## config.mk

```make
export PLATFORM = asap7
export DESIGN_NAME = pulse_gen
export DESIGN_NICKNAME = d
export VERILOG_FILES = /design/src/rtl/pulse_pkg.sv /design/src/rtl/step_timer.sv /design/src/rtl/pulse_gen.sv
export SDC_FILE = /design/constraint.sdc
export NUM_CORES = 1
export LEC_CHECK = 0
export BUFFER_PORTS_ARGS = -buffer_cell BUFx2_ASAP7_75t_R
export CAP_MARGIN = 20
export CELL_PAD_IN_SITES_DETAIL_PLACEMENT = 1
export CELL_PAD_IN_SITES_GLOBAL_PLACEMENT = 1
export CORE_MARGIN = 1
export CORE_UTILIZATION = 50
export CORNER = WC
export CTS_CLUSTER_DIAMETER = 20
export CTS_CLUSTER_SIZE = 24
export DETAILED_ROUTE_END_ITERATION = 10
export PLACE_DENSITY_LB_ADDON = 0.1
export SLEW_MARGIN = 30
export SYNTH_ARGS = -nofsm -noshare
export SYNTH_HDL_FRONTEND = slang
export SYNTH_SLANG_ARGS = --single-unit
```

## constraint.sdc

```tcl
# times in ps, capacitances in fF
create_clock -name sysclk -period 730 [get_ports sysclk]
set_clock_uncertainty 10 [all_clocks]
set_input_delay 146 -clock sysclk [delete_from_list [all_inputs] [get_ports sysclk]]
set_output_delay 146 -clock sysclk [all_outputs]
set_load 2 [all_outputs]
```

## src/rtl/pulse_pkg.sv

```systemverilog
// pulse_pkg: shared types and helpers for the step/direction pulse generator.
//   state_e    - move sequencer states (IDLE, SETUP, HIGH, LOW, DONE)
//   MOTOR_W    - number of motor channels
//   COUNT_W    - width of the step-count field
//   is_onehot6 - true when exactly one motor-select bit is set
package pulse_pkg;

  localparam int MOTOR_W = 6;
  localparam int COUNT_W = 10;

  typedef enum logic [2:0] {
    IDLE  = 3'd0,
    SETUP = 3'd1,
    HIGH  = 3'd2,
    LOW   = 3'd3,
    DONE  = 3'd4
  } state_e;

  // Population count of exactly one across the motor-select bits.
  function automatic logic is_onehot6(input logic [MOTOR_W-1:0] v);
    logic [2:0] ones;
    ones = 3'd0;
    for (int i = 0; i < MOTOR_W; i++) begin
      ones = ones + {2'b00, v[i]};
    end
    return (ones == 3'd1);
  endfunction

endpackage

```

## src/rtl/step_timer.sv

```systemverilog
// step_timer: loadable down-counter used to time the SETUP, HIGH and LOW
// phases of a move. Loading value V makes tc assert V cycles later, so a
// phase of L cycles is timed by loading L-1 on the edge that enters it.
//   clk, rst_n - clock and asynchronous active-low reset
//   load       - load load_val this cycle (takes priority over counting)
//   load_val   - value to load
//   tc         - terminal count: counter is at zero
module step_timer #(
  parameter int W = 4
) (
  input  logic         clk,
  input  logic         rst_n,
  input  logic         load,
  input  logic [W-1:0] load_val,
  output logic         tc
);

  logic [W-1:0] cnt_q;
  logic [W-1:0] cnt_d;

  // Next count: load wins, otherwise count down and rest at zero.
  always_comb begin
    cnt_d = cnt_q;
    if (load) begin
      cnt_d = load_val;
    end else if (cnt_q != {W{1'b0}}) begin
      cnt_d = cnt_q - W'(1);
    end else begin
      cnt_d = cnt_q;
    end
  end

  // Counter register.
  always_ff @(posedge clk or negedge rst_n) begin
    if (!rst_n) begin
      cnt_q <= {W{1'b0}};
    end else begin
      cnt_q <= cnt_d;
    end
  end

  assign tc = (cnt_q == {W{1'b0}});

endmodule

```

## src/rtl/pulse_gen.sv

```systemverilog
// pulse_gen: step/direction pulse generator for a six-axis stepper
// controller. A command (motor, count, direction) that has been stable for
// two cycles, is valid and differs from the last accepted one starts a move:
// DIR of the selected motor is updated, DIR_SETUP cycles later a train of
// PulseNum STEP pulses (PW high, PERIOD-PW low) is issued, then Done pulses.
//   sysclk   - system clock
//   rst_n    - asynchronous active-low reset (clears PUL and DR at once)
//   MotorIn  - one-hot motor select
//   PulseNum - number of step pulses, zero is ignored
//   DRIn     - per-motor direction (1 = reverse)
//   Busy     - high from acceptance through the DONE cycle
//   PUL      - STEP outputs, zero or one-hot
//   DR       - DIR outputs, only the selected motor's bit changes per move
//   Done     - one-cycle pulse in the last Busy cycle
module pulse_gen
  import pulse_pkg::*;
#(
  parameter int PERIOD    = 1000,
  parameter int PW        = 500,
  parameter int DIR_SETUP = 50
) (
  input  logic               sysclk,
  input  logic               rst_n,
  input  logic [MOTOR_W-1:0] MotorIn,
  input  logic [COUNT_W-1:0] PulseNum,
  input  logic [MOTOR_W-1:0] DRIn,
  output logic               Busy,
  output logic [MOTOR_W-1:0] PUL,
  output logic [MOTOR_W-1:0] DR,
  output logic               Done
);

  localparam int TMAX = (PERIOD > DIR_SETUP) ? PERIOD : DIR_SETUP;
  localparam int TW   = $clog2(TMAX + 1);

  // Timer reload values are duration-1 because the load edge starts the phase.
  localparam logic [TW-1:0] SETUP_LD = TW'(DIR_SETUP - 1);
  localparam logic [TW-1:0] HIGH_LD  = TW'(PW - 1);
  localparam logic [TW-1:0] LOW_LD   = TW'(PERIOD - PW - 1);

  state_e             state_q, state_d;
  logic [MOTOR_W-1:0] s_motor_q, s_motor_d;
  logic [COUNT_W-1:0] s_num_q, s_num_d;
  logic [MOTOR_W-1:0] s_dr_q, s_dr_d;
  logic [MOTOR_W-1:0] a_motor_q, a_motor_d;
  logic [COUNT_W-1:0] a_num_q, a_num_d;
  logic [MOTOR_W-1:0] a_dr_q, a_dr_d;
  logic [COUNT_W-1:0] rem_q, rem_d;
  logic [MOTOR_W-1:0] dr_q, dr_d;
  logic [MOTOR_W-1:0] pul_q, pul_d;
  logic               busy_q, busy_d;
  logic               done_q, done_d;

  logic               accept;
  logic               tmr_load;
  logic [TW-1:0]      tmr_val;
  logic               tmr_tc;

  step_timer #(.W(TW)) u_timer (
    .clk      (sysclk),
    .rst_n    (rst_n),
    .load     (tmr_load),
    .load_val (tmr_val),
    .tc       (tmr_tc)
  );

  // Sequencer next state, command capture and registered-output next values.
  always_comb begin
    state_d   = state_q;
    a_motor_d = a_motor_q;
    a_num_d   = a_num_q;
    a_dr_d    = a_dr_q;
    rem_d     = rem_q;
    dr_d      = dr_q;
    tmr_load  = 1'b0;
    tmr_val   = {TW{1'b0}};

    s_motor_d = MotorIn;
    s_num_d   = PulseNum;
    s_dr_d    = DRIn;

    // Stable for two samples, valid, and not the move we just performed.
    accept = (MotorIn == s_motor_q) && (PulseNum == s_num_q) && (DRIn == s_dr_q) &&
             is_onehot6(MotorIn) && (PulseNum != {COUNT_W{1'b0}}) &&
             ({MotorIn, PulseNum, DRIn} != {a_motor_q, a_num_q, a_dr_q});

    case (state_q)
      IDLE: begin
        if (accept) begin
          a_motor_d = MotorIn;
          a_num_d   = PulseNum;
          a_dr_d    = DRIn;
          rem_d     = PulseNum;
          dr_d      = (dr_q & ~MotorIn) | (DRIn & MotorIn);
          tmr_load  = 1'b1;
          tmr_val   = SETUP_LD;
          state_d   = SETUP;
        end else begin
          state_d = IDLE;
        end
      end
      SETUP: begin
        if (tmr_tc) begin
          tmr_load = 1'b1;
          tmr_val  = HIGH_LD;
          state_d  = HIGH;
        end else begin
          state_d = SETUP;
        end
      end
      HIGH: begin
        if (tmr_tc) begin
          tmr_load = 1'b1;
          tmr_val  = LOW_LD;
          state_d  = LOW;
        end else begin
          state_d = HIGH;
        end
      end
      LOW: begin
        if (tmr_tc) begin
          // rem is never zero here; the guard keeps it from wrapping regardless.
          if (rem_q != {COUNT_W{1'b0}}) begin
            rem_d = rem_q - COUNT_W'(1);
          end else begin
            rem_d = rem_q;
          end
          if (rem_d == {COUNT_W{1'b0}}) begin
            state_d = DONE;
          end else begin
            tmr_load = 1'b1;
            tmr_val  = HIGH_LD;
            state_d  = HIGH;
          end
        end else begin
          state_d = LOW;
        end
      end
      DONE: begin
        state_d = IDLE;
      end
      default: begin
        state_d = IDLE;
      end
    endcase

    // Outputs are decoded from the next state so they register with it.
    busy_d = (state_d != IDLE);
    done_d = (state_d == DONE);
    if (state_d == HIGH) begin
      pul_d = a_motor_d;
    end else begin
      pul_d = {MOTOR_W{1'b0}};
    end
  end

  // Sequencer state, command registers and registered outputs.
  always_ff @(posedge sysclk or negedge rst_n) begin
    if (!rst_n) begin
      state_q   <= IDLE;
      s_motor_q <= {MOTOR_W{1'b0}};
      s_num_q   <= {COUNT_W{1'b0}};
      s_dr_q    <= {MOTOR_W{1'b0}};
      a_motor_q <= {MOTOR_W{1'b0}};
      a_num_q   <= {COUNT_W{1'b0}};
      a_dr_q    <= {MOTOR_W{1'b0}};
      rem_q     <= {COUNT_W{1'b0}};
      dr_q      <= {MOTOR_W{1'b0}};
      pul_q     <= {MOTOR_W{1'b0}};
      busy_q    <= 1'b0;
      done_q    <= 1'b0;
    end else begin
      state_q   <= state_d;
      s_motor_q <= s_motor_d;
      s_num_q   <= s_num_d;
      s_dr_q    <= s_dr_d;
      a_motor_q <= a_motor_d;
      a_num_q   <= a_num_d;
      a_dr_q    <= a_dr_d;
      rem_q     <= rem_d;
      dr_q      <= dr_d;
      pul_q     <= pul_d;
      busy_q    <= busy_d;
      done_q    <= done_d;
    end
  end

  assign Busy = busy_q;
  assign Done = done_q;
  assign PUL  = pul_q;
  assign DR   = dr_q;

endmodule
```

==> results of run 1 <==
==> layer usage <==
metal	track usage	vias to the layer above
M5	0.0224	0
M7	0	-
M6	0	0
M1	-	1544
M4	0.0227	32
M2	0.210	2483
M3	0.189	183
==> final timing paths <==
check                                     start  slack, ps              endpoint
hold reg to reg               DR[1]$_DFFE_PN0P_         92     DR[1]$_DFFE_PN0P_
setup / recovery           state_q[0]$_DFF_PN0_         92  rem_q[3]$_DFFE_PN0P_
setup reg to reg           state_q[0]$_DFF_PN0_         92  rem_q[3]$_DFFE_PN0P_
hold / removal                          DRIn[2]         52   s_dr_q[2]$_DFF_PN0_
min in group asynchronous                 rst_n         67   s_dr_q[5]$_DFF_PN0_
max in group asynchronous                 rst_n        456   s_dr_q[2]$_DFF_PN0_
==> layout make-up <==
cell class,count,area share
tap,82,0.0326
inverter,34,0.0203
tie,80,0.0478
multi-input combinational,265,0.400
clock inverter,4,0.00418
timing repair buffer,56,0.0607
sequential,80,0.414
clock buffer,12,0.0201
==> logic make-up (layout without fill, tap and decap cells) <==
family	after synthesis	in the layout
xor+xnor	45	45
compound gates	98	98
other cells	1	80
flops	80	80
buf+inv	56	106
simple gates	122	122
==> state kept, by name, summed over array words and instances, names as in the netlist <==
register,flops
s_motor_q,6
Busy,1
state_q,2
s_dr_q,6
s_num_q,10
DR,6
u_timer.cnt_q,10
rem_q,10
a_dr_q,6
a_motor_q,6
PUL,6
a_num_q,10
Done,1
==> power by group through the flow <==
stage	combinational [mW]	sequential [mW]	clock [mW]
after floorplan	0.0123	0.0770	0
after global placement	0.0198	0.0770	0
final	0.0200	0.0749	0.0663
after detailed placement	0.0199	0.0771	0
after global routing	0.0212	0.0749	0.0698
after CTS	0.0199	0.0749	0.0671
==> cells in the final DEF, fill, tap and decap left out, types with 11 or more instances in the layout <==
master	n
AND4x1	12
NOR2x1	34
AND2x2	11
BUFx2	49
AOI21x1	11
TIEHIx1	80
XNOR2x2	17
AND3x1	18
NAND2x1	19
AO21x1	33
AO22x1	14
INVx1	34
DFFASRHQNx1	80
XOR2x2	26
OA21x2	19
==> Yosys cell counts <==
| cell type | number | area [um2] |
|---|---|---|
| OA21x2 | 19 | 1.94 |
| NAND2x2 | 1 | 0.146 |
| OA211x2 | 9 | 1.05 |
| AND3x1 | 18 | 1.57 |
| NOR2x1 | 34 | 2.97 |
| OAI21x1 | 1 | 0.117 |
| TIEHIx1 | 1 | 0.0437 |
| OA31x2 | 1 | 0.219 |
| INVx1 | 34 | 1.49 |
| AO211x2 | 1 | 0.233 |
| AO32x1 | 4 | 0.467 |
| AND5x1 | 3 | 0.350 |
| BUFx4f | 1 | 0.117 |
| XNOR2x1 | 2 | 0.350 |
| BUFx2 | 14 | 1.02 |
| NAND2x1 | 19 | 1.66 |
| AOI21x1 | 11 | 1.28 |
| XOR2x2 | 26 | 4.17 |
| OR4x1 | 8 | 0.816 |
| OR3x1 | 6 | 0.525 |
| OAI22x1 | 3 | 0.437 |
| NAND3x1 | 1 | 0.160 |
| OR5x1 | 5 | 0.583 |
| DFFASRHQNx1 | 80 | 30.3 |
| AO221x1 | 1 | 0.146 |
| BUFx6f | 1 | 0.146 |
| AOI22x1 | 1 | 0.146 |
| XNOR2x2 | 17 | 2.73 |
| AND4x1 | 12 | 1.22 |
| AO22x1 | 14 | 1.84 |
| OR2x2 | 4 | 0.350 |
| BUFx3 | 6 | 0.525 |
| AND2x2 | 11 | 0.962 |
| AO21x1 | 33 | 2.89 |
==> results.yml, run 1 <==
die:
  rows: 41
  dieArea_um2: 175
  pin_count: 38
  die_h_um: 13.2
  start_util: 0.509
  core_um2: 124
  dieWidth_um: 13.2
finish:
  diodes: 0
  area_growth_pct: 16.3
  drive_gt1_frac: 0.303
  register_area_um2: 30.3
  fin_nets: 550
  post-route-util: 0.592
  postLayoutCellArea_um2: 73.3
  final_cells: 613
  multiInputGateArea_um2: 29.3
  n_fill_cell: 866
synthesis:
  synth_comb_area_leader: "simple AND/OR/NAND/NOR gates"
  syn_inst: 402
  synth-seq-area-share: 0.481
  synthAdderAreaFrac: 0
  synth_cell_types: 34
  synth_xor_area_frac: 0.115
  synth_compound_area_frac: 0.171
  syn-mean-instance-area_um2: 0.157
  ys_ff_latch: 80
  netlist_area_um2: 63.0
  yosys.area_share.simple: 0.180
  synth_warnings: 1
setup_path:
  worstPathArrival_ps: 695
  critPathLaunchType: "flop"
  critical_path_class: "reg -> reg"
  path_max_fanout: 13
  critical-path-slowest-cell: "DFFASRHQNx1"
  slowest_delay_ps: 120
  cp_top_family: "simple AND/OR/NAND/NOR gates"
  r2r.worst_path.cells: 8
  path_depth: 8
  path_cells: "NAND2x1, OR4x1, OR5x1, OR4x1, OR5x1, BUFx6f, NAND2x2, AO22x1"
  critical_path_required_ps: 787
  critPathCaptureType: "flop"
  path_buf_inv: 1
routing:
  wl_m4_um: 82
  drtPass1Iterations: 2
  wire_per_inst_um: 2.06
  drt_first_iter_violations: 136
  viasPerCell: 6.92
  drt-total-wl_mm: 1.26
  wl_m2_um: 499
  maxUsedRoutingLayer: "M5"
  num_vias: 4242
  drtAntennaViolNets: 0
  wl_m3_um: 651
  route.detailed.drc: 0
power_and_ir_drop:
  p_seq_frac: 0.465
  p_sw_frac: 0.292
  p_leak_nw: 772
  switchingPower_mw: 0.0470
  combPwrFrac: 0.124
  p_total_mw: 0.161
  power_density_mw_per_mm2: 2200
  clkPwrFrac: 0.411
  intPower_mw: 0.113
  ir_worst_vdd_v: 0.00148
clocking:
  cts_buffers: 9
  htreeDepth: 3
  cts.sinks: 80
  cts_setup_buffers: 0
  cts_tree: "built"
  post_cts_resized: 0
  cts_root_buffer: "BUFx4"
  hold_buffers: 0
  path_clk_slew_ps: 38
  clk_path_buf_depth: 2
  clk_latency_ps: 93
global_routing:
  track_usage: 0.0905
  grt_pass1_wl_mm: 2.03
  grt_start_max_net_pins: 42
  grt_pass1_vias: 4018
  grt.overflow.total: 0
timing:
  fin_crit_sh: 0.874
  finalWorstSetupSlack_ps: 92.0
  max_freq_ghz: 1.57
  grt_setup_unrepaired: "false"
  setup_viol: 0
  holdWs_ps: 52.3
  tns_ps: 0
  min_period_ps: 638
  worst_pin_slew_ps: 194
  relSlewSlack: 0.394
  hold_viol_final: 0
  finalMaxSlewViolations: 0
placement:
  place_area_um2: 71.5
  hpwlAfterDp_um: 955
  gp_congestion: 0.541
  port_buffers: 37
  place_ws_ps: 14.6
  dp_cells: 597
min_path:
  hp-class: "in -> reg"
  whs_path_depth: 1
status:
  outcome: "finished, final reports clean"
flow_run:
  maxCapViolCount: 0
Note: power is estimated with default switching activity, not from simulation.
==> run 2: changes to the inputs <==
CORE_MARGIN = 0.75   (was 1)
==> results.yml, run 2 (synthesized netlist as in run 1, its figures left out) <==
status:
  outcome: "finished, final reports clean"
min_path:
  whs_path_depth: 1
  hp-class: "in -> reg"
  holdPathEnd: "s_dr_q[4]$_DFF_PN0_"
  hold_start: "DRIn[4]"
setup_path:
  slowest_delay_ps: 121
  worstPathArrival_ps: 705
  r2r.worst_path.cells: 8
  r2r_start: "state_q[0]$_DFF_PN0_"
  critical_path_class: "reg -> reg"
  critical-path-slowest-cell: "DFFASRHQNx1"
  path_max_fanout: 17
  r2r_setup_slack_ps: 87
  critPathCaptureType: "flop"
  critPathLaunchType: "flop"
  cp_top_family: "simple AND/OR/NAND/NOR gates"
  path_buf_inv: 1
  path_cells: "NAND2x1, OR4x1, OR5x1, OR4x1, OR5x1, BUFx3, OA211x2, NOR2x1"
  critical_path_required_ps: 792
  reg2reg_to: "state_q[0]$_DFF_PN0_"
routing:
  num_vias: 4169
  wire_per_inst_um: 2.06
  drt_first_iter_violations: 53
  drt-total-wl_mm: 1.26
  wl_m2_um: 491
  wl_m3_um: 659
  viasPerCell: 6.80
  drtPass1Iterations: 4
  route.detailed.drc: 0
  wl_m4_um: 82
  drtAntennaViolNets: 0
finish:
  n_fill_cell: 891
  post-route-util: 0.591
  diodes: 0
  drive_gt1_frac: 0.303
  final_cell_mix: "DFFASRHQNx1, TIEHIx1, BUFx2, INVx1, NOR2x1"
  fin_nets: 550
  area_growth_pct: 16.2
power_and_ir_drop:
  p_total_mw: 0.162
  ir_worst_vdd_v: 0.00180
  p_leak_nw: 770
  power_density_mw_per_mm2: 2210
die:
  core_um2: 124
  pin_count: 38
  die_h_um: 12.7
  rows: 41
  start_util: 0.509
  dieWidth_um: 12.7
  dieArea_um2: 162
timing:
  min_period_ps: 643
  relSlewSlack: 0.412
  grt_setup_unrepaired: "false"
  worst_pin_slew_ps: 188
  tns_ps: 0
  hold_viol_final: 0
  finalWorstSetupSlack_ps: 87.1
  setup_viol: 0
  fin_crit_sh: 0.881
  finalMaxSlewViolations: 0
  max_freq_ghz: 1.56
placement:
  gp_congestion: 0.541
  port_buffers: 37
  hpwlAfterDp_um: 943
  place_ws_ps: 6.72
clocking:
  hold_buffers: 0
  cts.sinks: 80
  htreeDepth: 3
  cts_buffers: 9
  clk_path_buf_depth: 2
  cts_tree: "built"
  clk_latency_ps: 95
  post_cts_resized: 0
  path_clk_slew_ps: 41
  cts_root_buffer: "BUFx4"
  cts_setup_buffers: 0
global_routing:
  grt_start_max_net_pins: 43
  grt.overflow.total: 0
  track_usage: 0.0992
  grt_pass1_vias: 4047
  grt_pass1_wl_mm: 2.03
flow_run:
  maxCapViolCount: 0
==> run 2: how the worst max path moves through the flow <==
stage,from,endpoint,slack (ps),cells after the start
after floorplan,MotorIn[5],PUL[4]$_DFF_PN0_,45,10
after global placement,DRIn[3],state_q[0]$_DFF_PN0_,16,9
after detailed placement,DRIn[4],state_q[0]$_DFF_PN0_,7,9
after CTS,state_q[0]$_DFF_PN0_,state_q[0]$_DFF_PN0_,88,8
after global routing,Done$_DFF_PN0_,state_q[0]$_DFF_PN0_,71,8
final,state_q[0]$_DFF_PN0_,state_q[0]$_DFF_PN0_,87,8
==> run 2: area by class of cell <==
class / instances / area (um2) / share of cell area
Tie cell: 80 / 3.50 / 0.0478
Timing Repair Buffer: 56 / 4.36 / 0.0596
Clock buffer: 11 / 1.33 / 0.0181
Tap cell: 82 / 2.39 / 0.0327
Clock inverter: 5 / 0.452 / 0.00618
Inverter: 34 / 1.49 / 0.0203
Multi-Input combinational cell: 265 / 29.3 / 0.401
Sequential cell: 80 / 30.3 / 0.414
==> run 2: worst reg2reg max path, stage by stage (launching register included) <==
cell and delay, ps:
DFFASRHQNx1 121, NAND2x1 35, OR4x1 66, OR5x1 90, OR4x1 61, OR5x1 90
BUFx3 59, OA211x2 74, NOR2x1 16
==> run 2: where the power goes <==
group          switching [mW]  internal (mW)  leakage [nW]  total, mW
Sequential           0.000772         0.0739           194     0.0748
Combinational          0.0110        0.00843           546     0.0199
Clock                  0.0379         0.0292          30.8     0.0672
==> run 2: metal layers <==
| layer | vias to the layer above | part of all wire | GRT usage |
|---|---|---|---|
| M2 | 2409 | 0.39 | 0.229 |
| M6 | 0 | 0 | 0 |
| M5 | 0 | 0.021 | 0.0300 |
| M1 | 1542 | - | - |
| M7 | - | 0 | 0 |
| M4 | 40 | 0.065 | 0.0223 |
| M3 | 178 | 0.52 | 0.205 |
==> run 2: per-stage QoR <==
| stage | hold WS [ps] | cell area, um2 | std cells |
|---|---|---|---|
| floorplan | 81.0 | 66.5 | 481 |
| detailed placement | 91.1 | 71.4 | 597 |
| CTS | 45.7 | 73.2 | 613 |
| finish | 48.0 | 73.2 | 613 |
| global route | 39.6 | 73.2 | 613 |
| global placement | 92.1 | 71.4 | 597 |
==> run 3: changes to the inputs <==
PLACE_DENSITY = 0.81   (was unset)
PLACE_DENSITY_LB_ADDON = unset   (was 0.1)
==> results.yml, run 3 (synthesized netlist as in run 1, its figures left out) <==
placement:
  place_ws_ps: 13.7
  port_buffers: 37
  gp_congestion: 0.537
  hpwlAfterDp_um: 941
timing:
  holdWs_ps: 50.6
  tns_ps: 0
  finalWorstSetupSlack_ps: 88.6
  hold_viol_final: 0
  min_period_ps: 641
  max_freq_ghz: 1.56
  worst_pin_slew_ps: 178
  setup_viol: 0
  relSlewSlack: 0.445
  fin_crit_sh: 0.879
  finalMaxSlewViolations: 0
  grt_setup_unrepaired: "false"
die:
  dieArea_um2: 162
  die_h_um: 12.7
  dieWidth_um: 12.7
  pin_count: 38
  core_um2: 124
  start_util: 0.509
  rows: 41
setup_path:
  r2r_start: "Done$_DFF_PN0_"
  critical_path_class: "reg -> reg"
  worstPathArrival_ps: 695
  critical_path_required_ps: 784
  critPathLaunchType: "flop"
  path_max_fanout: 12
  critPathCaptureType: "flop"
  critPathLaunch: "Done$_DFF_PN0_"
routing:
  drtAntennaViolNets: 0
  route.detailed.drc: 0
  drt_first_iter_violations: 94
  drt-total-wl_mm: 1.24
  drtPass1Iterations: 2
  wire_per_inst_um: 2.02
  viasPerCell: 6.82
  num_vias: 4195
clocking:
  cts.sinks: 80
  cts_root_buffer: "BUFx4"
  post_cts_resized: 0
  cts_setup_buffers: 0
  htreeDepth: 3
  hold_buffers: 0
  cts_tree: "built"
  clk_latency_ps: 94
  clk_path_buf_depth: 2
  cts_buffers: 9
  path_clk_slew_ps: 39
global_routing:
  grt_pass1_vias: 4098
  grt_start_max_net_pins: 46
  grt_pass1_wl_mm: 2.01
  track_usage: 0.0965
  grt.overflow.total: 0
power_and_ir_drop:
  ir_worst_vdd_v: 0.00136
  p_leak_nw: 767
  power_density_mw_per_mm2: 2140
min_path:
  hold_start: "DRIn[5]"
  hp-class: "in -> reg"
flow_run:
  maxCapViolCount: 0
status:
  outcome: "finished, final reports clean"
finish:
  diodes: 0
  final_cell_mix: "DFFASRHQNx1, TIEHIx1, BUFx2, INVx1, NOR2x1"
  area_growth_pct: 16.1
  multiInputGateArea_um2: 29.3
  register_area_um2: 30.3
  fin_nets: 552
  n_fill_cell: 862
  drive_gt1_frac: 0.306
[run 3: cell types whose count changed in the layout (fill, tap and decap cells not counted)]
cell,delta
BUFx2,+3
INVx4,-3
INVx3,+2
BUFx10,-1
BUFx3,+1
[run 3: layout make-up]
| type | instances | area share |
|---|---|---|
| Clock buffer | 12 | 0.0173 |
| Clock inverter | 4 | 0.00458 |
| Inverter | 34 | 0.0203 |
| Multi-Input combinational cell | 265 | 0.401 |
| Sequential cell | 80 | 0.415 |
| Tap cell | 82 | 0.0327 |
| Tie cell | 80 | 0.0478 |
| Timing Repair Buffer | 58 | 0.0618 |
[run 3: layer usage]
metal	track usage	wire, um	vias to the layer above
M7	0	0	-
M6	0	0	0
M5	0.0257	33	0
M4	0.0221	84	38
M3	0.207	659	200
M2	0.217	465	2411
M1	-	-	1546
[run 3: worst paths after layout]
path                                                endpoint  slack (ps)  cells after the start
worst min-delay path                     s_dr_q[5]$_DFF_PN0_          51                      1
worst max register to register          rem_q[4]$_DFFE_PN0P_          89                      8
min in group asynchronous       u_timer.cnt_q[4]$_DFFE_PN0P_          59                      1
worst min register to register             DR[5]$_DFFE_PN0P_          92                      2
worst max-delay path                    rem_q[4]$_DFFE_PN0P_          89                      8
max in group asynchronous              a_dr_q[1]$_DFFE_PN0P_         484                      2
[run 3: where the power goes]
part	leakage, nW	switching, mW	total, mW	internal, mW
registers	194	0.000752	0.0749	0.0739
clock network	26.3	0.0354	0.0615	0.0261
logic	547	0.0109	0.0200	0.00854
total	767	0.0471	0.156	0.109
[run 3: critical path: stages (launching register included)]
cell and delay (ps):
DFFASRHQNx1 112, INVx1 46, OR5x1 67, OR5x1 79
OR4x1 59, OR5x1 100, BUFx6f 49, NAND2x2 37
AO22x1 48
[run 3: metrics by stage]
stage          cell area [um2]  instances  power, mW  utilization
3_3_place_gp              71.6        599     0.0968        0.578
4_1_cts                   73.2        615      0.157        0.591
2_1_floorplan             66.5        481     0.0893            -
3_5_place_dp              71.6        599     0.0969        0.578
6_report                  73.2        615      0.156        0.591
5_1_grt                   73.2        615      0.161        0.591
